<file path="src/rtl/floating_point_divider_if.sv">
// Request/response bundle for floating_point_divider: operands and start in,
// quotient with busy/done/div_by_zero status out.
interface floating_point_divider_if;
  logic        start;
  logic [31:0] A;
  logic [31:0] B;
  logic [31:0] result;
  logic        busy;
  logic        done;
  logic        div_by_zero;

  modport master (
    output start, A, B,
    input  result, busy, done, div_by_zero
  );

  modport slave (
    input  start, A, B,
    output result, busy, done, div_by_zero
  );
endinterface

</file>
<file path="src/rtl/floating_point_divider.sv">
// IEEE-754 single-precision divider: 26-cycle restoring mantissa divide, one NORM cycle.
// Define FP_DIV_ROUND_EN for round-to-nearest-even; otherwise the quotient is truncated.
module floating_point_divider (
  input  logic                     clk,
  input  logic                     rst_n,
  floating_point_divider_if.slave  bus
);

  localparam int unsigned MW = 24;
  localparam int unsigned QW = 26;
  localparam int unsigned EW = 10;
  localparam int unsigned CW = 5;
  localparam int unsigned FW = 23;

  localparam logic [31:0] QNAN = 32'h7FC0_0000;

  typedef enum logic [1:0] {IDLE, CALC, NORM, DONE} state_t;

  state_t                state;
  logic [MW-1:0]         m_b;
  logic [QW-1:0]         rem;
  logic [QW-1:0]         q;
  logic signed [EW-1:0]  exp_q;
  logic                  sign_q;
  logic [CW-1:0]         cnt;

  logic [31:0]           result_q;
  logic                  busy_q;
  logic                  done_q;
  logic                  dbz_q;

  assign bus.result      = result_q;
  assign bus.busy        = busy_q;
  assign bus.done        = done_q;
  assign bus.div_by_zero = dbz_q;

  // Operand classification at the accepting edge; denormals count as zero.
  logic [7:0]           exp_a_c, exp_b_c;
  logic                 sign_c;
  logic                 a_zero_c, b_zero_c, a_spec_c, b_spec_c;
  logic signed [EW-1:0] exp_diff_c;

  assign exp_a_c    = bus.A[30:23];
  assign exp_b_c    = bus.B[30:23];
  assign sign_c     = bus.A[31] ^ bus.B[31];
  assign a_zero_c   = (exp_a_c == 8'd0);
  assign b_zero_c   = (exp_b_c == 8'd0);
  assign a_spec_c   = (exp_a_c == 8'hFF);
  assign b_spec_c   = (exp_b_c == 8'hFF);
  assign exp_diff_c = $signed({2'b00, exp_a_c}) - $signed({2'b00, exp_b_c}) + 10'sd127;

  // One restoring-division step: subtract when the partial remainder covers mB.
  logic          rem_ge;
  logic [QW-1:0] rem_sub;

  assign rem_ge  = (rem >= QW'(m_b));
  assign rem_sub = rem_ge ? (rem - QW'(m_b)) : rem;

  // Normalization, optional rounding and range check of the finished quotient.
  logic [FW-1:0]        frac_n, frac_r;
  logic                 guard, sticky;
  logic signed [EW-1:0] exp_n, exp_r;
  logic [31:0]          norm_result;

  always_comb begin
    frac_n = q[23:1];
    guard  = q[0];
    sticky = (rem != '0);
    exp_n  = exp_q - 10'sd1;
    if (q[25]) begin
      frac_n = q[24:2];
      guard  = q[1];
      sticky = q[0] | (rem != '0);
      exp_n  = exp_q;
    end
  end

`ifdef FP_DIV_ROUND_EN
  logic          round_up;
  logic [FW:0]   frac_sum;

  assign round_up = guard & (sticky | frac_n[0]);
  assign frac_sum = {1'b0, frac_n} + (FW+1)'(round_up);

  // A carry out of the fraction leaves it all-zero and bumps the exponent.
  always_comb begin
    frac_r = frac_sum[FW-1:0];
    exp_r  = exp_n;
    if (frac_sum[FW]) exp_r = exp_n + 10'sd1;
  end
`else
  logic unused_round_bits;

  assign unused_round_bits = guard ^ sticky;
  assign frac_r = frac_n;
  assign exp_r  = exp_n;
`endif

  always_comb begin
    norm_result = {sign_q, exp_r[7:0], frac_r};
    if (exp_r > 10'sd254)
      norm_result = {sign_q, 8'hFF, 23'd0};
    else if (exp_r < 10'sd1)
      norm_result = {sign_q, 31'd0};
  end

  // Control FSM and datapath registers.
  always_ff @(posedge clk or negedge rst_n) begin
    if (!rst_n) begin
      state    <= IDLE;
      m_b      <= '0;
      rem      <= '0;
      q        <= '0;
      exp_q    <= '0;
      sign_q   <= 1'b0;
      cnt      <= '0;
      result_q <= '0;
      busy_q   <= 1'b0;
      done_q   <= 1'b0;
      dbz_q    <= 1'b0;
    end else begin
      done_q <= 1'b0;
      case (state)
        IDLE: begin
          if (bus.start) begin
            busy_q <= 1'b1;
            sign_q <= sign_c;
            if (a_spec_c || b_spec_c || (a_zero_c && b_zero_c)) begin
              result_q <= QNAN;
              dbz_q    <= 1'b0;
              done_q   <= 1'b1;
              state    <= DONE;
            end else if (b_zero_c) begin
              result_q <= {sign_c, 8'hFF, 23'd0};
              dbz_q    <= 1'b1;
              done_q   <= 1'b1;
              state    <= DONE;
            end else if (a_zero_c) begin
              result_q <= {sign_c, 31'd0};
              dbz_q    <= 1'b0;
              done_q   <= 1'b1;
              state    <= DONE;
            end else begin
              rem   <= QW'({1'b1, bus.A[22:0]});
              m_b   <= {1'b1, bus.B[22:0]};
              q     <= '0;
              cnt   <= '0;
              exp_q <= exp_diff_c;
              state <= CALC;
            end
          end
        end
        CALC: begin
          q   <= {q[QW-2:0], rem_ge};
          rem <= {rem_sub[QW-2:0], 1'b0};
          cnt <= cnt + CW'(1);
          if (cnt == CW'(QW-1)) state <= NORM;
        end
        NORM: begin
          result_q <= norm_result;
          dbz_q    <= 1'b0;
          done_q   <= 1'b1;
          state    <= DONE;
        end
        DONE: begin
          busy_q <= 1'b0;
          state  <= IDLE;
        end
        default: state <= IDLE;
      endcase
    end
  end

endmodule

</file>
<file path="src/flat_wrapper.sv">
// flat-port wrapper written by rule: the top's interface ports become plain ports
module floating_point_divider_flat 
  (clk, rst_n, bus_start, bus_A, bus_B, bus_result, bus_busy, bus_done, bus_div_by_zero);
  floating_point_divider_if bus_i ();
  input  logic clk;
  input  logic rst_n;
  input wire logic [$bits(bus_i.start)-1:0] bus_start;
  input wire logic [$bits(bus_i.A)-1:0] bus_A;
  input wire logic [$bits(bus_i.B)-1:0] bus_B;
  output wire logic [$bits(bus_i.result)-1:0] bus_result;
  output wire logic [$bits(bus_i.busy)-1:0] bus_busy;
  output wire logic [$bits(bus_i.done)-1:0] bus_done;
  output wire logic [$bits(bus_i.div_by_zero)-1:0] bus_div_by_zero;
  assign bus_i.start = bus_start;
  assign bus_i.A = bus_A;
  assign bus_i.B = bus_B;
  assign bus_result = bus_i.result;
  assign bus_busy = bus_i.busy;
  assign bus_done = bus_i.done;
  assign bus_div_by_zero = bus_i.div_by_zero;
  floating_point_divider u_core (.clk(clk), .rst_n(rst_n), .bus(bus_i));
endmodule
</file>
<file path="config.mk">
export PLATFORM = ihp-sg13g2
export DESIGN_NAME = floating_point_divider_flat
export DESIGN_NICKNAME = d
export VERILOG_FILES = /design/src/rtl/floating_point_divider_if.sv /design/src/rtl/floating_point_divider.sv /design/src/flat_wrapper.sv
export SDC_FILE = /design/constraint.sdc
export NUM_CORES = 1
export LEC_CHECK = 0
export BUFFER_PORTS_ARGS = -buffer_cell sg13g2_buf_1
export CORE_MARGIN = 24
export CORE_UTILIZATION = 64
export CTS_CLUSTER_SIZE = 7
export DETAILED_ROUTE_END_ITERATION = 8
export GPL_TIMING_DRIVEN = 0
export PLACE_DENSITY = 0.88
export SKIP_CTS_REPAIR_TIMING = 1
export SYNTH_ARGS = -nofsm -noshare
export SYNTH_HDL_FRONTEND = slang
export SYNTH_SLANG_ARGS = --single-unit
</file>
<file path="constraint.sdc">
create_clock -name clk -period 4.8 [get_ports clk]
set_input_delay 0.48 -clock clk [delete_from_list [all_inputs] [get_ports clk]]
set_output_delay 0.48 -clock clk [all_outputs]
set_load 0.01 [all_outputs]
</file>
# == Word level (Yosys, flattened, before mapping) ==
# Index checks and enable logic that the tools add are counted.
# totals
regBits,129
inputBits,67
wordCells,93
output_inout_bits,35
# classes
n_eq_ne,12
order_cmp,3
addsub,5
muxes,43
n_bitwise,4
reduce_logical,15
# ops
op,count
two-way mux 26 bit,8
two-way mux 32 bit,4
case mux 26 bit (2 select lines),2
case mux 32 bit (2 select lines),1
two-way mux 31 bit,2
greater-or-equal comparator 26 x 24 -> 1 bit,1
two-way mux 25 bit,1
subtractor 25 x 24 -> 25 bit,1
two-way mux 23 bit,1
two-way mux 5 bit,4
"equality test 8 bit, second input constant",2
zero test 8 bit,2
"adder 10 x 8 -> 10 bit, second input constant",1
"greater-than comparator 10 x 9 -> 1 bit, second input constant",1
"< comparator 10 x 2 -> 1 bit, second input constant",1
two-way mux 10 bit,1
two-way mux 2 bit,5
case mux 5 bit (2 select lines),1
AND reduction 5 bit,2
"subtractor 10 x 2 -> 10 bit, second input constant",1
two-way mux 1 bit,9
subtractor 8 x 8 -> 9 bit,1
"!= test 2 bit, second input constant",4
case mux 2 bit (4 select lines),1
other kinds (15),25

# == Depth between registers and ports, before layout ==
# Gate-level depths: netlist (run 1).
# depth
ltp_word,6
depth_mapped,13
ltp_nobuf,10

# == Worst setup path after synthesis (run 1) ==
# Ideal clock, no wire load.
# synth_timing
kind,input to register
start,in bus_B[24]
end,reg u_core.exp_q[8]
setup_time_ps,122
stages,11
slack_ps,2859
t_arrival_ps,1819
cell_sequence,buf_1 nand2_1 o21ai_1 nand3_1 nand2_1 xor2_1 a221oi_1 nor3_1 o21ai_1 mux2_1 mux2_1
# synth_between
elab_chain_cells,5
# synth_rtl
item,line_no,rtl
"start, declared",flat_wrapper.sv:9,input wire logic [$bits(bus_i.B)-1:0] bus_B;
"parallel branches: the longest is 5 deep, another holds adder 10 x 8 -> 10 bit",n/a,
"end signal, assigned",floating_point_divider.sv:148,exp_q <= exp_diff_c;
"end, declared",floating_point_divider.sv:23,logic signed [EW-1:0] exp_q;
# Parallel ways; which one is timed is not known.
# A chain may end at the register's enable or synchronous reset.

# == Worst setup path after layout (run 1) ==
# layout_timing
start,reg u_core.m_b[16]
end,reg u_core.rem[20]
# layout_between
elab_chain_cells,3
# layout_rtl
item,line_no,rtl
"start, declared",floating_point_divider.sv:20,logic [MW-1:0] m_b;
"start signal, assigned",floating_point_divider.sv:145,"m_b <= {1'b1, bus.B[22:0]};"
subtractor 25 x 24 -> 25 bit or greater-or-equal comparator 26 x 24 -> 1 bit (tied branches),"floating_point_divider.sv:57, floating_point_divider.sv:56",
two-way mux 25 bit *,floating_point_divider.sv:57,assign rem_sub = rem_ge ? (rem - QW'(m_b)) : rem;
case mux 26 bit (2 select lines) *,floating_point_divider.sv:123,case (state)
"end signal, assigned",floating_point_divider.sv:144,"rem <= QW'({1'b1, bus.A[22:0]});"
"end signal, assigned",floating_point_divider.sv:155,"rem <= {rem_sub[QW-2:0], 1'b0};"
"end, declared",floating_point_divider.sv:21,logic [QW-1:0] rem;
# Every way passes the cells marked *; elsewhere a longest branch is shown, timed or not.

==> results of run 1 <==
[cells in the mapped netlist, drive strengths merged]
cell type and count:
nor2b 49, a22oi 7, a21oi 87, xnor2 35
nand2b 39, dfrbpq 129, o21ai 109, nand3b 1
a221oi 31, xor2 14, nand4 11, a21o 16
buf 86, or2 6, and2 8, nand2 109
or4 1, mux2 29, nor4 20, nand3 38
nor2 77, or3 5, and3 2, inv 81
nor3 27, and4 22
[cell type report]
| cell class | count | area (um^2) | share of cell area [%] |
|---|---|---|---|
| clock inverter | 1 | 5.44 | 0.0305 |
| sequential | 129 | 6320 | 35.4 |
| buffer | 86 | 827 | 4.63 |
| timing repair buffer | 168 | 1220 | 6.82 |
| clock buffer | 49 | 1500 | 8.41 |
| inverter | 81 | 441 | 2.47 |
| multi-input combinational | 743 | 7560 | 42.3 |
[registers in the layout (all words and copies together), names as in the netlist]
name                    cells
u_core.q                   26
u_core.rem                 26
u_core.sign_q               1
u_core.bus.div_by_zero      1
u_core.m_b                 24
u_core.bus.done             1
u_core.cnt                  5
u_core.bus.result          32
u_core.bus.busy             1
u_core.state                2
u_core.exp_q               10
[metal layers]
metal   share of wire (%)  global-route usage (%)  up-vias  wire length, um
Metal1                  -                       -     4094                -
Metal5              0.020                       0        -                7
Metal2                 49                    27.9     3696            17100
Metal4                6.8                   0.637        4             2360
Metal3                 44                    17.3      411            15200
[worst max path at each step]
stage / start / endpoint / slack, ps / depth (start not counted)
2_1_floorplan: bus_B[24] / u_core.exp_q[8] / 2860 / 11
3_3_place_gp: rst_n / u_core.m_b[13] / 1080 / 1
3_5_place_dp: u_core.rem[17] / u_core.rem[15] / 2070 / 16
4_1_cts: u_core.rem[17] / u_core.rem[20] / 2020 / 16
5_1_grt: u_core.rem[17] / u_core.rem[20] / 1810 / 16
6_report: u_core.m_b[16] / u_core.rem[20] / 1960 / 16
[cells by family (layout without fill, tap and decap cells)]
family / after synthesis / count (layout) / share of synthesized area (%)
mux: 29 / 29 / 3.47
flops: 129 / 129 / 41.7
simple gates: 415 / 415 / 25.1
xor+xnor: 49 / 49 / 4.70
buf+inv: 167 / 385 / 8.37
compound gates: 250 / 250 / 16.6
[tightest hold or removal path: stages]
cell	delay, ps
buf_1	50
nand2_1	30
o21ai_1	40
[power breakdown]
| part | internal [mW] | total [mW] | switching [mW] |
|---|---|---|---|
| Combinational | 1.05 | 2.44 | 1.39 |
| Sequential | 2.09 | 2.28 | 0.193 |
| Clock | 0.986 | 1.39 | 0.407 |
[metrics by stage]
| stage | utilization, % | hold slack [ps] | instance area, um^2 | total power, mW |
|---|---|---|---|---|
| after floorplan | - | 263 | 15100 | 4.01 |
| after global placement | 68.3 | 272 | 15900 | 4.47 |
| after detailed placement | 70.5 | 277 | 16400 | 4.63 |
| after CTS | 77.0 | 256 | 17900 | 6.07 |
| after global routing | 77.0 | 249 | 17900 | 6.43 |
| final | 77.0 | 270 | 17900 | 6.11 |
[cells in the final DEF, fill, tap and decap left out, types with 12 or more instances in the layout]
cell	instances
buf_1	224
dfrbpq_1	129
o21ai_1	109
nand2_1	108
a21oi_1	85
inv_1	82
nor2_1	77
nor2b_1	46
nand3_1	38
nand2b_1	37
buf_8	36
xnor2_1	35
a221oi_1	31
mux2_1	29
and4_1	22
nor3_1	20
buf_2	19
buf_16	18
a21o_1	16
xor2_1	14
nor4_1	12
==> metrics.cfg, run 1 <==
[outcome]
status = finished, violations left
failed_checks = fanout limit

[global_routing]
antenna_found_initial = 0
grt_pass1_vias = 7992
grt_overflow_total = 0
grt_pass1_wl_um = 54200
grt_max_degree = 17
grt_usage_pct = 11.2

[placed_design]
hpwl_um = 26100
place_congestion = 0.522
io_buffers = 97
place_ws_ps = 2070
place_inst = 1207

[setup_path]
r2r-end = u_core.rem[20]
required_ps = 5020
arrival_ps = 3060
critPathTopFamily = simple AND/OR/NAND/NOR gates
cp_cell_sequence = buf_2, buf_1, nand2b_1, nand4_1, nor4_1, nand2_1, a21oi_2, or3_2, a221oi_1, o21ai_1, buf_8, buf_1, buf_4, buf_1, nand2_1, a221oi_1
critical_path.max_stage_delay_ps = 300
reg2reg_depth = 16
endpoint_kind = flip-flop
timing_worst_setup_path_type = flip-flop to flip-flop
worstPathMaxFanout = 8
r2r_setup_slack_ps = 1960
crit_buf_inv = 6
worstReg2RegStart = u_core.m_b[16]
crit_slowest_cell = nor4_1
critPathLaunchType = flip-flop
crit_top_cell = buf_1

[sta]
hold_viol = 0
finalCritPeriodShare_pct = 59.2
rsz0062_at_grt = false
drv_slew = 0
max_slew_margin_pct = 85.2
final.setup_skew_ps = 6.40
post-route-min-period_ps = 2840
drv_fanout = 1
setup_violations = 0
finalSetupTns_ps = 0
tightest_slew_ps = 370
worst_slack_ps = 1960
max_freq_mhz = 352

[power]
p_leak_nw = 463
ir_drop_mv = 3.95
p_per_area_nw_per_um2 = 342

[final_layout]
n_fill_cell = 990
finalNetCount = 1325
syn_to_final_growth_pct = 18.0
drive_gt1_share_pct = 8.19
final_cells = 1257
antenna_cells = 0

[floorplanning]
io_pins = 102
die_w_um = 202
initial_core_util_pct = 65.2
core_um2 = 23200
taps = 0
fp.dieH_um = 202
die_area_um2 = 40700
rows = 40

[detailed_routing]
avgRoutedWirePerCell_um = 27.6
drcViolationCount = 0
wirelength_um = 34700
first_pass_iters = 5
vias = 8205
vias_per_cell = 6.53
drtAntennaViolNets = 0
drt_iter0_drc = 682

[synthesis]
synth-seq-area-share_pct = 41.7
ys_top_cells_by_area = dfrbpq_1 42%, o21ai_1 6.5%, nand2_1 5.2%, a21oi_1 5.1%, nor2_1 3.7%
ys_ff_latch = 129
post-synth-top-area-fraction_pct = 41.7
postSynthAreaPerCell_um2 = 14.6
synth_top_area_cell = dfrbpq_1
syn-num-nets = 1106
synth.distinct_cells = 37
syn_area_um2 = 15100
ys_warn_count = 1
synthCells = 1039

[flow_run]
maxCapViolations = 0

[clock_network]
htree_levels = 5
cts_buffers = 49
clkTransAtPathRegs_ps = 30
cts_tree = built
cts.path.max_buffers = 3
clockRootBuffer = buf_8
insertion_delay_ps = 370
clock_sinks = 129

[hold_path]
worstHoldStart = bus_B[16]
holdPathEnd = u_core.m_b[16]
hp-class = input pin to flip-flop
hold_depth = 3

Power figures use the tool's default switching activity.
==> run 2: changes to the inputs <==
Settings changed: ABC_AREA set to 1, CORE_UTILIZATION 64 to 59, PLACE_DENSITY 0.88 to 0.83.
Clock period 4.8 ns to 2.75 ns, I/O delays scaled along.
==> metrics.cfg, run 2 <==
[detailed_routing]
drt_iter0_drc = 463  ; -32%
avgRoutedWirePerCell_um = 23.3  ; -16%
drtAntennaViolNets = 0  ; unchanged
top_layer = Metal5
routed-wl-metal4_um = 1170  ; -50%
drt-metal2-wl_um = 14700  ; -14%
first_pass_iters = 5  ; unchanged
vias_per_cell = 5.88  ; -9.9%
dr_wl_metal3_um = 11800  ; -22%
wirelength_um = 27700  ; -20%
vias = 6997  ; -15%
drcViolationCount = 0  ; unchanged

[synthesis]
syn_area_um2 = 13800  ; -9.1%
synth.distinct_cells = 30  ; -19%
ys_ff_latch = 129  ; unchanged
post-synth-top-area-fraction_pct = 45.9  ; +4.2 points
yosys_most_used_dff = dfrbpq_1
synthTopCellsByCount = 139 x inv_1, 138 x nand2_1, 129 x dfrbpq_1
ys_warn_count = 1  ; unchanged
synthCells = 977  ; -6.0%
synth-seq-area-share_pct = 45.9  ; +4.2 points
yosysMostFrequentCell = inv_1
ys_top_cells_by_area = dfrbpq_1 46%, o21ai_1 8.2%, nand2_1 7.3%, a21oi_1 6.0%, inv_1 5.5%
postSynthAreaPerCell_um2 = 14.1  ; -3.3%
synth_top_area_cell = dfrbpq_1
syn-num-nets = 1044  ; -5.6%

[setup_path]
worstReg2RegStart = u_core.rem[0]
timing_worst_setup_path_type = flip-flop to flip-flop
worstPathMaxFanout = 8  ; unchanged
r2r_setup_slack_ps = 240  ; -1720 ps
arrival_ps = 2740  ; -320 ps
crit_start = u_core.rem[0]
required_ps = 2980  ; -2040 ps
critical_path.max_stage_delay_ps = 210  ; -90 ps
r2r-end = u_core.rem[5]
crit_top_cell = nand2_2
reg2reg_depth = 29  ; +13
critPathLaunchType = flip-flop
crit_slowest_cell = dfrbpq_1
endpoint_kind = flip-flop

[floorplanning]
die_area_um2 = 40300  ; -1.0%
initial_core_util_pct = 61.2  ; -4.0 points
die_w_um = 201  ; -0.52%
fp.dieH_um = 201  ; -0.52%
taps = 0  ; unchanged
io_pins = 102  ; unchanged
core_um2 = 22500  ; -3.1%
rows = 39  ; -2.5%

[final_layout]
largest_reg_flops = 32  ; unchanged
syn_to_final_growth_pct = 19.8
post-route-util_pct = 73.3  ; -3.7 points
final_common_cell = buf_1
mostFrequentLayoutCells = 192 x buf_1, 140 x inv_1, 138 x nand2_1
drive_gt1_share_pct = 10.6  ; +2.4 points
finalNetCount = 1258  ; -5.1%
n_fill_cell = 1022  ; +3.2%
final_cells = 1190  ; -5.3%
antenna_cells = 0  ; unchanged

[clock_network]
htree_levels = 5  ; unchanged
cts_tree = built
clock_sinks = 129  ; unchanged
cts.path.max_buffers = 3  ; unchanged
cts_buffers = 49  ; unchanged
clkTransAtPathRegs_ps = 20  ; about the same
insertion_delay_ps = 370  ; about the same
clockRootBuffer = buf_8

[sta]
fin_hold_ws_ps = 84.2  ; -186 ps
post-route-min-period_ps = 2510  ; -328 ps
drv_fanout = 1  ; unchanged
finalSetupTns_ps = 0  ; unchanged
max_freq_mhz = 398  ; +13%
finalCritPeriodShare_pct = 91.3  ; +32 points
final.setup_skew_ps = 9.08  ; +2.67 ps
setup_violations = 0  ; unchanged
tightest_slew_ps = 291  ; -79.9 ps
hold_viol = 0  ; unchanged
max_slew_margin_pct = 88.4  ; +3.2 points
drv_slew = 0  ; unchanged
rsz0062_at_grt = false

[global_routing]
grt_pass1_wl_um = 44300  ; -18%
antenna_found_initial = 0  ; unchanged
grt_usage_pct = 9.41  ; -1.7 points
grt_max_degree = 17  ; unchanged
grt_pass1_vias = 7029  ; -12%
grt_overflow_total = 0  ; unchanged

[placed_design]
io_buffers = 101  ; +4.1%
place_congestion = 0.510  ; -2.2%
place_inst = 1136  ; -5.9%
hpwl_um = 21500  ; -18%

[power]
cell_internal_pwr_mw = 6.81  ; +65%
p_per_area_nw_per_um2 = 605  ; +77%
p_leak_nw = 493  ; +6.4%
ir_drop_mv = 15.1  ; +280%
netSwitchingFraction_pct = 31.8  ; -0.69 points
power.switching_mw = 3.17  ; +60%
pwr-share-comb_pct = 37.4  ; -2.5 points
clock_power_share_pct = 24.2  ; +1.4 points
power_mw = 9.98  ; +63%
seq_power_share_pct = 38.5  ; +1.2 points

[hold_path]
hp-class = input pin to flip-flop
holdPathEnd = u_core.m_b[19]
hold_depth = 3  ; unchanged
worstHoldStart = bus_B[19]

[outcome]
status = finished, violations left
failed_checks = fanout limit

[flow_run]
maxCapViolations = 0  ; unchanged

-- run 2: changes by cell type after synthesis, sizes merged, moves of 23 or more --
cell,change
buf,-40
a221oi,-31
nor2b,-41
inv,+61
nand2,+55
a21oi,+26
nor2,+23
-- run 2: power by group through the flow --
stage	Combinational, mW	Clock [mW]	Sequential [mW]
2_1_floorplan	2.70	0	3.82
3_3_place_gp	3.43	0	3.85
3_5_place_dp	3.62	0	3.85
4_1_cts	3.66	2.42	3.84
5_1_grt	4.14	2.51	3.90
6_report	3.73	2.41	3.84
-- run 2: worst max-delay path by stage --
| stage | endpoint | cells past startpoint | slack (ps) |
|---|---|---|---|
| after floorplan | u_core.rem[7] | 28 | 680 |
| final | u_core.rem[5] | 29 | 240 |
| after detailed placement | u_core.rem[24] | 30 | -160 |
| after global placement | u_core.m_b[20] | 1 | -820 |
| after global routing | u_core.rem[5] | 30 | 6 |
| after CTS | u_core.rem[5] | 30 | -190 |
-- run 2: final cells by class --
class | count | area, um^2 | area share [%]
Timing Repair Buffer | 163 | 1210 | 7.34
Multi-Input combinational cell | 660 | 6190 | 37.5
Clock buffer | 49 | 1500 | 9.12
Sequential cell | 129 | 6320 | 38.3
Inverter | 142 | 789 | 4.78
Buffer | 46 | 479 | 2.90
Clock inverter | 1 | 5.44 | 0.0330
-- run 2: cells by family after synthesis --
logic type	synth area share, %
buffers and inverters	9.21
XOR/XNOR	5.27
flip-flops	45.9
AO/OA/AOI/OAI	17.7
AND/OR/NAND/NOR	20.6
multiplexers	1.32
-- run 2: critical path, delay by kind of cell (launching register included) --
kind / cells / cell delay, ps
buf+inv: 4 / 400
flops: 1 / 210
simple gates: 20 / 1270
compound gates: 5 / 490
-- run 2: per-layer routing --
layer / up-vias / global-route usage, %
Metal5: - / 0
Metal1: 3680 / -
Metal3: 195 / 14.5
Metal2: 3117 / 24.1
Metal4: 5 / 0.122
-- run 2: metrics by stage --
| stage | setup WS, ps | area, um^2 |
|---|---|---|
| after floorplan | 677 | 13800 |
| after global placement | -823 | 14500 |
| after detailed placement | -158 | 14900 |
| after CTS | -187 | 16400 |
| after global routing | 6.08 | 16500 |
| final | 238 | 16500 |
==> run 3: changes to the inputs <==
Settings changed: CTS_BUF_LIST set to sg13g2_buf_8 sg13g2_buf_16, REMOVE_ABC_BUFFERS set to 1.
==> metrics.cfg, run 3 (synthesis gave the netlist of run 2 again) <==
[outcome]
status = finished, violations left
failed_checks = fanout limit

[setup_path]
required_ps = 2990  ; about the same
timing_worst_setup_path_type = flip-flop to flip-flop
worstPathMaxFanout = 8  ; unchanged
critical_path.max_stage_delay_ps = 200  ; about the same
crit_slowest_cell = dfrbpq_2
crit_top_cell = nand2_2
arrival_ps = 2780  ; +40 ps
crit_start = u_core.m_b[0]
endpoint_kind = flip-flop
worstReg2RegStart = u_core.m_b[0]
critPathLaunchType = flip-flop

[final_layout]
mostFrequentLayoutCells = 183 x buf_1, 140 x inv_1, 138 x nand2_1
largest_reg_flops = 32  ; unchanged
finalNetCount = 1242  ; -1.3%
syn_to_final_growth_pct = 18.4
final_cells = 1174  ; -1.3%
final_design_area_no_fill_um2 = 16300  ; -1.2%
antenna_cells = 0  ; unchanged
final_common_cell = buf_1
post-route-util_pct = 72.4  ; -0.85 points
drive_gt1_share_pct = 10.3  ; -0.28 points
n_fill_cell = 1026  ; +0.39%

[floorplanning]
io_pins = 102  ; unchanged
initial_core_util_pct = 61.2  ; unchanged
die_area_um2 = 40300  ; unchanged
rows = 39  ; unchanged
die_w_um = 201  ; unchanged
core_um2 = 22500  ; unchanged
fp.dieH_um = 201  ; unchanged
taps = 0  ; unchanged

[sta]
finalSetupTns_ps = 0  ; unchanged
drv_slew = 0  ; unchanged
hold_viol = 0  ; unchanged
post-route-min-period_ps = 2540  ; +28.7 ps
drv_fanout = 1  ; unchanged
finalCritPeriodShare_pct = 92.4  ; +1.0 points
final.setup_skew_ps = 3.81  ; -5.26 ps
worst_slack_ps = 209  ; -28.7 ps
tightest_slew_ps = 312  ; +21.6 ps
fin_hold_ws_ps = 80.5  ; -3.67 ps
max_freq_mhz = 394  ; -1.1%
setup_violations = 0  ; unchanged
max_slew_margin_pct = 87.5  ; -0.86 points

[power]
ir_drop_mv = 7.31  ; -51%
power_mw = 9.85  ; -1.3%
p_leak_nw = 502  ; +1.9%
p_per_area_nw_per_um2 = 604  ; -0.12%

[global_routing]
grt_pass1_vias = 6825  ; -2.9%
antenna_found_initial = 0  ; unchanged
grt_pass1_wl_um = 44000  ; -0.83%
grt_usage_pct = 9.31  ; -0.10 points
grt_max_degree = 17  ; unchanged
grt_overflow_total = 0  ; unchanged

[placed_design]
placed_cell_area_um2 = 14600  ; -2.1%
place_congestion = 0.537  ; +5.2%
io_buffers = 101  ; unchanged
place_inst = 1112  ; -2.1%
place_ws_ps = -355  ; -197 ps
hpwl_um = 20800  ; -3.6%

[hold_path]
worstHoldStart = bus_A[0]
hp-class = input pin to flip-flop

[clock_network]
clkTransAtPathRegs_ps = 20  ; about the same
cts_tree = built
clockRootBuffer = buf_8
clock_sinks = 129  ; unchanged
insertion_delay_ps = 360  ; about the same
cts.path.max_buffers = 3  ; unchanged
htree_levels = 5  ; unchanged
cts_buffers = 49  ; unchanged

[detailed_routing]
drcViolationCount = 0  ; unchanged
vias_per_cell = 5.92  ; +0.73%
wirelength_um = 27500  ; -0.60%
routed-wl-metal4_um = 931  ; -20%
drt-metal2-wl_um = 14700  ; -0.33%
drt_iter0_drc = 393  ; -15%
avgRoutedWirePerCell_um = 23.5  ; +0.76%
drtAntennaViolNets = 0  ; unchanged
first_pass_iters = 5  ; unchanged
vias = 6953  ; -0.63%
dr_wl_metal3_um = 11900  ; +1.2%

[flow_run]
maxCapViolations = 0  ; unchanged

run 3: report_power, final:
group	switching, mW	total, mW	internal, mW
clock	0.686	2.41	1.72
combinational	2.14	3.57	1.42
sequential	0.319	3.87	3.55
run 3: final timing paths:
path	endpoint	slack, ps	cells past startpoint
min in group asynchronous	u_core.q[3]	470	3
worst max register to register	u_core.rem[6]	210	29
worst min-delay path	u_core.rem[0]	80	3
max in group asynchronous	u_core.bus.result[25]	1710	5
worst min register to register	u_core.bus.result[26]	280	2
worst max-delay path	u_core.rem[6]	210	29
run 3: layout make-up:
type	count	area, um^2	share of cell area, %
Clock buffer	49	1500	9.23
Clock inverter	1	5.44	0.0334
Sequential cell	129	6330	38.8
Timing Repair Buffer	193	1490	9.16
Multi-Input combinational cell	660	6190	37.9
Inverter	142	789	4.84
run 3: layer usage:
| metal | track usage (%) | part of all wire (%) | up-vias |
|---|---|---|---|
| Metal5 | 0 | 0 | - |
| Metal4 | 0.255 | 3.4 | 0 |
| Metal3 | 14.4 | 43 | 177 |
| Metal2 | 23.7 | 53 | 3127 |
| Metal1 | - | - | 3649 |
run 3: worst max-delay path: cells and delay by family (launching register included):
family | cells | cell delay (ps)
buffers and inverters | 4 | 370
AOI/OAI and AO/OA | 6 | 530
and+or+nand+nor | 19 | 1300
DFF | 1 | 200
